<file path="src/rtl/uart_mmio_tx.sv">
// Memory-mapped UART transmitter: CPU stores feed a byte FIFO that an 8N1 serialiser drains.
// A status register reports FIFO occupancy, sticky overflow and transmitter activity.
module uart_mmio_tx #(
    parameter int unsigned CLKS_PER_BIT = 868,
    parameter int unsigned FIFO_DEPTH   = 16,
    parameter logic [15:0] TX_ADDR      = 16'hFFF0,
    parameter logic [15:0] STATUS_ADDR  = 16'hFFF1
) (
    input  logic        clk,
    input  logic        rst_n,
    input  logic        mem_write_en,
    input  logic [15:0] mem_write_addr,
    input  logic [15:0] mem_write_data,
    input  logic        mem_read_en,
    input  logic [15:0] mem_read1_addr,
    output logic [15:0] status_data,
    output logic        status_hit,
    output logic        tx,
    output logic        busy,
    output logic        overflow
);

    localparam int          AW        = (FIFO_DEPTH > 1) ? $clog2(FIFO_DEPTH) : 1;
    localparam logic [4:0]  DEPTH_C   = 5'(FIFO_DEPTH);
    localparam logic [15:0] BAUD_LAST = 16'(CLKS_PER_BIT - 1);

    typedef enum logic [1:0] {
        IDLE  = 2'd0,
        START = 2'd1,
        DATA  = 2'd2,
        STOP  = 2'd3
    } state_t;

    state_t        state_q, state_d;
    logic [15:0]   baud_q, baud_d;
    logic [2:0]    bit_q, bit_d;
    logic [7:0]    shift_q, shift_d;
    logic          tx_q, tx_d;

    logic [7:0]    fifo_mem [FIFO_DEPTH];
    logic [7:0]    head_q;
    logic [AW-1:0] wr_ptr_q, rd_ptr_q;
    logic [4:0]    count_q, count_d;
    logic          overflow_q, overflow_d;
    logic [15:0]   status_data_q;
    logic          status_hit_q;

    logic          push_req, push_ok, pop, clr_req, stat_rd;
    logic          fifo_empty, fifo_full, bit_done, busy_w;
    logic [15:0]   status_word;

    // The upper store byte has no meaning for this peripheral.
    logic unused_hi;
    assign unused_hi = ^mem_write_data[15:8];

    assign push_req   = mem_write_en && (mem_write_addr == TX_ADDR);
    assign clr_req    = mem_write_en && (mem_write_addr == STATUS_ADDR) && mem_write_data[2];
    assign stat_rd    = mem_read_en && (mem_read1_addr == STATUS_ADDR);
    assign fifo_empty = (count_q == 5'd0);
    assign fifo_full  = (count_q == DEPTH_C);
    assign pop        = (state_q == IDLE) && !fifo_empty;
    // A full FIFO still accepts a byte when the head leaves on the same edge.
    assign push_ok    = push_req && (!fifo_full || pop);
    assign bit_done   = (baud_q == BAUD_LAST);
    assign busy_w     = (state_q != IDLE);

    always_comb begin
        status_word       = 16'h0000;
        status_word[0]    = fifo_empty;
        status_word[1]    = fifo_full;
        status_word[2]    = overflow_q;
        status_word[3]    = busy_w;
        status_word[12:8] = count_q;
    end

    always_comb begin
        count_d = count_q;
        case ({push_ok, pop})
            2'b10:   count_d = count_q + 5'd1;
            2'b01:   count_d = count_q - 5'd1;
            default: count_d = count_q;
        endcase
    end

    always_comb begin
        overflow_d = overflow_q;
        if (push_req && !push_ok) begin
            overflow_d = 1'b1;
        end else if (clr_req) begin
            overflow_d = 1'b0;
        end
    end

    // Storage and its registered read; the head byte is captured on the pop edge.
    always_ff @(posedge clk) begin
        if (push_ok) begin
            fifo_mem[wr_ptr_q] <= mem_write_data[7:0];
        end
        if (pop) begin
            head_q <= fifo_mem[rd_ptr_q];
        end
    end

    // tx_d is derived from the next state so the line changes exactly at boundaries.
    always_comb begin
        state_d = state_q;
        baud_d  = baud_q + 16'd1;
        bit_d   = bit_q;
        shift_d = shift_q;
        tx_d    = tx_q;
        case (state_q)
            IDLE: begin
                baud_d = 16'd0;
                tx_d   = 1'b1;
                if (pop) begin
                    state_d = START;
                    tx_d    = 1'b0;
                end
            end
            START: begin
                if (bit_done) begin
                    state_d = DATA;
                    baud_d  = 16'd0;
                    bit_d   = 3'd0;
                    shift_d = head_q;
                    tx_d    = head_q[0];
                end
            end
            DATA: begin
                if (bit_done) begin
                    baud_d = 16'd0;
                    if (bit_q == 3'd7) begin
                        state_d = STOP;
                        tx_d    = 1'b1;
                    end else begin
                        bit_d   = bit_q + 3'd1;
                        shift_d = {1'b0, shift_q[7:1]};
                        tx_d    = shift_q[1];
                    end
                end
            end
            STOP: begin
                if (bit_done) begin
                    state_d = IDLE;
                    baud_d  = 16'd0;
                    tx_d    = 1'b1;
                end
            end
            default: begin
                state_d = IDLE;
                baud_d  = 16'd0;
                tx_d    = 1'b1;
            end
        endcase
    end

    always_ff @(posedge clk) begin
        if (!rst_n) begin
            state_q       <= IDLE;
            baud_q        <= 16'd0;
            bit_q         <= 3'd0;
            shift_q       <= 8'h00;
            tx_q          <= 1'b1;
            wr_ptr_q      <= '0;
            rd_ptr_q      <= '0;
            count_q       <= 5'd0;
            overflow_q    <= 1'b0;
            status_data_q <= 16'h0000;
            status_hit_q  <= 1'b0;
        end else begin
            state_q    <= state_d;
            baud_q     <= baud_d;
            bit_q      <= bit_d;
            shift_q    <= shift_d;
            tx_q       <= tx_d;
            count_q    <= count_d;
            overflow_q <= overflow_d;
            if (push_ok) begin
                wr_ptr_q <= wr_ptr_q + AW'(1);
            end
            if (pop) begin
                rd_ptr_q <= rd_ptr_q + AW'(1);
            end
            status_hit_q <= stat_rd;
            if (stat_rd) begin
                status_data_q <= status_word;
            end
        end
    end

    assign status_data = status_data_q;
    assign status_hit  = status_hit_q;
    assign tx          = tx_q;
    assign busy        = busy_w;
    assign overflow    = overflow_q;

endmodule

</file>
<file path="config.mk">
export PLATFORM = ihp-sg13g2
export DESIGN_NAME = uart_mmio_tx
export DESIGN_NICKNAME = d
export VERILOG_FILES = /design/src/rtl/uart_mmio_tx.sv
export SDC_FILE = /design/constraint.sdc
export NUM_CORES = 1
export LEC_CHECK = 0
export ABC_CLOCK_PERIOD_IN_PS = 3100
export BUFFER_PORTS_ARGS = -buffer_cell sg13g2_buf_2
export CELL_PAD_IN_SITES_DETAIL_PLACEMENT = 1
export CELL_PAD_IN_SITES_GLOBAL_PLACEMENT = 1
export CORE_ASPECT_RATIO = 1.5
export CORE_MARGIN = 25
export CORE_UTILIZATION = 30
export CTS_CLUSTER_DIAMETER = 80
export CTS_CLUSTER_SIZE = 5
export DETAILED_ROUTE_END_ITERATION = 10
export GPL_TIMING_DRIVEN = 0
export PLACE_DENSITY = 0.61
export SYNTH_ARGS = -nofsm -noshare
export SYNTH_HDL_FRONTEND = slang
export SYNTH_SLANG_ARGS = --single-unit
</file>
<file path="constraint.sdc">
create_clock -name clk -period 3.1 [get_ports clk]
set_clock_uncertainty 0.05 [all_clocks]
set_input_delay 0 -clock clk [delete_from_list [all_inputs] [get_ports clk]]
set_output_delay 0 -clock clk [all_outputs]
set_load 0.01 [all_outputs]
</file>
# ---- After elaboration in Yosys (flattened, before gate mapping)
# Memory sizes are Yosys's and may differ from the RTL's. A register that Yosys moved wholly into a read port is not among the register bits.
# Cells that the tools add are included.
# Widths: inputs -> output; s select.
dict set report op_classes {
  eq_ne 17
  muxes 27
  add_sub_neg 6
  n_reduce_logical 21
}
# operator n
set op_table {}
lappend op_table {{$eq 16x16->1 const B} 3}
lappend op_table {{$pmux 16 s2} 1}
lappend op_table {{$mux 8} 3}
lappend op_table {{$add 16x1->16 const B} 1}
lappend op_table {{$eq 16x10->1 const B} 1}
lappend op_table {{$mux 16} 1}
lappend op_table {{$pmux 8 s2} 1}
lappend op_table {{$ne 2x2->1 const B} 6}
lappend op_table {{$mux 2} 5}
lappend op_table {{$pmux 5 s2} 1}
lappend op_table {{$mux 1} 9}
lappend op_table {{$mux 3} 3}
lappend op_table {{$add 4x1->4 const B} 2}
lappend op_table {{$pmux 2 s4} 1}
lappend op_table {{$reduce_bool 2->1} 4}
lappend op_table {{$logic_and 1x1->1} 7}
lappend op_table {{$eq 2x2->1 const B} 3}
lappend op_table {{$pmux 3 s2} 1}
lappend op_table {{$add 5x1->5 const B} 1}
lappend op_table {{$eq 5x5->1 const B} 1}
lappend op_table {{$logic_not 5->1} 1}
lappend op_table {{$reduce_and 5->1} 1}
lappend op_table {{$sub 5x1->5 const B} 1}
lappend op_table {{$eq 2x1->1 const B} 2}
lappend op_table {{9 further kinds} 11}
dict set report word_totals {
  input_bits 52
  mem_count 1
  ramBits 128
  register_bits 54
  word_cells 83
}
# name words word_bits read_ports rd_clocked_by_memory_dff write_ports line
set memory_table {}
lappend memory_table {fifo_mem 16 8 1 1 1 40} ;# logic [7:0] fifo_mem [FIFO_DEPTH];

# ---- Longest topological paths before layout
dict set report logic_depth {
  ltp_word 8
  mapped_depth 10
  mapped_depth_nobuf 6
}

# ---- Worst setup path after synthesis
# OpenSTA, ideal clock, no wires.
dict set report synth_path {
  path_kind {reg-to-reg}
  startpoint {register count_q[0]}
  endpoint {memory fifo_mem[11][0]}
  n_path_buf 5
  t_required_ps 2928
  setup_slack_ps 1666
  stages_incl_launch_ff 11
  arrival_time_ps 1262
  cell_sequence {dfrbpq_1 > buf_16 > or4_1 > buf_8 > or2_1 > nand4_1 > buf_8 > buf_16 > nor3_2 > buf_8 > mux2_1}
}
dict set report synth_between {
  elab_chain_cells 7
  word_cells_on_any_way 9
}
# element line
set synth_rtl {}
lappend synth_rtl {{from (decl)} 43} ;# logic [4:0] count_q, count_d;
lappend synth_rtl {{from (signal assigned)} 176} ;# count_q <= count_d;
lappend synth_rtl {{$logic_not 5->1} 59} ;# assign fifo_empty = (count_q == 5'd0);
lappend synth_rtl {{$logic_not 1->1} 61} ;# assign pop = (state_q == IDLE) && !fifo_empty;
lappend synth_rtl {{$logic_and 1x1->1} 61}
lappend synth_rtl {{$logic_or 1x1->1 *} 63} ;# assign push_ok = push_req && (!fifo_full || pop);
lappend synth_rtl {{$logic_and 1x1->1 *} 63}
lappend synth_rtl {{$mux 1 *} 96} ;# if (push_ok) begin
lappend synth_rtl {{$mux 1 (implied by the code) *} 97} ;# fifo_mem[wr_ptr_q] <= mem_write_data[7:0];
lappend synth_rtl {{to (decl)} 40}
# Every way passes the cells marked *; elsewhere a longest branch is shown, timed or not.

# ---- Worst setup path after layout
dict set report layout_path {
  startpoint {register count_q[0]}
  endpoint {memory fifo_mem[12][5]}
}
# Same word-level chain as after synthesis.

==> metrics.cfg <==
[die]
dieHeight_um = 344
dieWidth_um = 246
start_util_pct = 30.4
taps = 0
die_area_sq_um = 84500
io_pins = 72
rows = 77
core_sq_um = 56900

[critical_path]
r2r_end = fifo_mem[12][5]$_DFFE_PP_
critPathRequiredTime_ns = 3.22
cp.depth = 13
worstSetupEndpointType = register
start_kind = register
endpoint = fifo_mem[12][5]$_DFFE_PP_
r2r_start = count_q[0]$_SDFFE_PN0P_
arrival_ns = 2.34
cp_top_family = buffers and inverters
path_max_fanout = 8
reg2reg_slack_ns = 0.87
critical_path_class = reg -> reg
max_stage_delay_ns = 0.21
worstPathCellList = buf_16 -> buf_1 -> or4_1 -> buf_8 -> or2_1 -> nand4_1 -> buf_8 -> buf_1 -> buf_16 -> buf_1 -> nor3_2 -> buf_8 -> mux2_1
ff2ff_path_depth = 13
slowest_stage = dfrbpq_1
setup.worst_path.start = count_q[0]$_SDFFE_PN0P_
crit_buf_inv = 8

[detailed_routing]
wl_metal2_um = 19400
antenna_left = 0
wl_per_cell_um = 31.6
wl_metal4_um = 136
vias_per_cell = 5.68
drtPass1Iterations = 4
dr_wl_metal3_um = 15100
wirelength_um = 34600
drt_iter0_drc = 175
vias = 6226
drc = 0

[timing]
drv_fanout = 1
final_critical_path_setup_slack_ns = 0.874
fmaxAchievable_mhz = 449
relSlewSlack_pct = 81.2
grt_setup_unrepaired = no
fin_crit_ns = 2.23
hold-worst-slack_ns = 0.0248
tightest_slew_ns = 0.470
hold_viol = 0
finalCritPeriodShare_pct = 71.8
tns_ns = 0
final-setup-viol-count = 0
slew_violations = 0

[logic_synthesis]
synth_xor_area_share_pct = 1.93
synth_compound_gate_area_share_pct = 2.23
synth_most_common_cell = dfrbpq_1
synth_mux_area_share_pct = 23.7
syn_area_sq_um = 17300
synth_top_cell_area_share_pct = 53.6
ys_types = 37
synth_ff_type = dfrbpq_1
synth_comb_area_leader = multiplexers
synth_common_cells = dfrbpq_1, mux2_1, nor2_1
ys_warn_count = 1
yosys.area_share.simple_pct = 11.9
avgSynthCellArea_sq_um = 22.8
ys_ff_latch = 189
synth.area.top_cells = dfrbpq_1, mux2_1, mux4_1
synth-seq-area-share_pct = 53.6
synth_top_area_cell = dfrbpq_1
synthCells = 757

[layout]
insertedDiodeCount = 0
final_nets = 1147
num-fill-cells = 3721
drive_gt1_share_pct = 14.5
final_util_pct = 38.3
syn_to_final_growth_pct = 26.2

[placement]
gp_congestion = 0.527
pre_cts_slack_ns = 0.891
io_buffers = 47
dpl.hpwl_um = 25900

[clock_network]
clk_latency_ns = 0.30
cts_sinks = 189
cts_tree = built
post-cts-setup-buffer-count = 0
ctsLongestPathBuffers = 3
hold_buffers = 13
htreeDepth = 5
numCtsBuffers = 49
clkTransAtPathRegs_ns = 0.02
root_buffer = buf_16
cts_resized = 0

[global_routing]
grt_usage_pct = 5.50
grt_overflow = 0
grt_pass1_wl_um = 52100
grt_pass1_vias = 6986
antenna_found_initial = 0
grt_max_degree = 17

[run_status]
status = finished, violations left
violations = fanout limit

[min_path]
min_path_type = in -> reg

[power_and_ir_drop]
p_leak_nw = 2260
power_per_cell_area_nw_per_um2 = 347
vdd_ir_drop_max_v = 0.00453

[run]
drv_cap = 0

==> cell usage in the layout, fill, tap and decap left out <==
master / count
buf_8: 16
buf_2: 55
dfrbpq_1: 189
a21oi_2: 1
nand4_1: 16
nor2_1: 56
mux2_1: 169
buf_4: 10
nand2_1: 24
inv_1: 19
buf_1: 80
nor3_2: 12
xor2_1: 12
and2_1: 14
a21o_1: 2
tielo: 7
or2_1: 2
xnor2_1: 11
tiehi: 189
nand3_1: 11
and3_1: 2
nor2b_1: 3
nand2_2: 3
nand3b_1: 1
or3_1: 7
a21oi_1: 23
o21ai_1: 15
nand2b_1: 15
nor4_2: 7
and3_2: 1
nor2_2: 1
nor4_1: 8
mux4_1: 27
or4_1: 9
nor3_1: 13
buf_16: 51
dlygate4sd3_1: 13
nand2b_2: 2
==> how the worst min path moves through the flow <==
stage	cells after the start	slack, ns	startpoint	end
after floorplan	2	0.04	mem_read1_addr[13]	status_hit$_SDFF_PN0_
after detailed placement	3	0.13	mem_read1_addr[13]	status_hit$_SDFF_PN0_
after global placement	3	0.13	mem_read1_addr[13]	status_hit$_SDFF_PN0_
after CTS	5	0.009	mem_write_addr[1]	overflow$_SDFFE_PN0P_
final	3	0.02	rst_n	status_data[12]$_SDFFE_PN0P_
after global routing	3	0.03	rst_n	count_q[2]$_SDFFE_PN0P_
==> metal layers <==
metal	part of all wire, %	GRT usage [%]	vias up
Metal1	-	-	3328
Metal2	56	13.9	2869
Metal3	43	8.63	29
Metal4	0.39	0	0
Metal5	0	0	-
==> per-stage QoR <==
step	area (sq um)	instances	total power, mW
after floorplan	18700	951	4.17
after global routing	21800	1096	7.79
after global placement	19100	998	4.35
after CTS	21800	1096	7.62
after detailed placement	19300	1031	4.39
final	21800	1096	7.57
==> kinds of logic (layout without fill, tap and decap cells) <==
group	after synthesis	in the layout
other	2	196
multiplexers	196	196
flip-flops	189	189
XOR/XNOR	23	23
buffers and inverters	99	244
AO/OA/AOI/OAI	41	41
AND/OR/NAND/NOR	207	207
==> where the power goes <==
| part | internal (mW) | switching, mW |
|---|---|---|
| clock network | 2.29 | 0.903 |
| logic | 0.511 | 0.404 |
| registers | 3.43 | 0.0308 |
==> worst register-to-register path, stage by stage, from the launching register on <==
cell and delay (ns):
dfrbpq_1 0.21, buf_16 0.09, buf_1 0.14, or4_1 0.15, buf_8 0.08, or2_1 0.08, nand4_1 0.17, buf_8 0.13
buf_1 0.21, buf_16 0.14, buf_1 0.19, nor3_2 0.15, buf_8 0.14, mux2_1 0.18
==> sequential cells by signal, summed over array words and instances (netlist names) <==
name / flops
status_hit: 1
rd_ptr_q: 4
tx: 1
bit_q: 3
head_q: 8
baud_q: 16
state_q: 2
fifo_mem: 128
count_q: 5
wr_ptr_q: 4
overflow: 1
status_data: 9
shift_q: 7
==> final cells by class <==
| cell class | instances | area [sq um] | share of cell area, % |
|---|---|---|---|
| Tie cell | 196 | 1420 | 6.53 |
| Clock inverter | 3 | 16.3 | 0.0750 |
| Timing Repair Buffer | 93 | 878 | 4.03 |
| Multi-Input combinational cell | 467 | 6870 | 31.5 |
| Clock buffer | 49 | 2220 | 10.2 |
| Sequential cell | 189 | 9260 | 42.5 |
| Inverter | 16 | 87.1 | 0.400 |
| Buffer | 83 | 1030 | 4.71 |
Note: power is estimated with default switching activity, not from simulation.
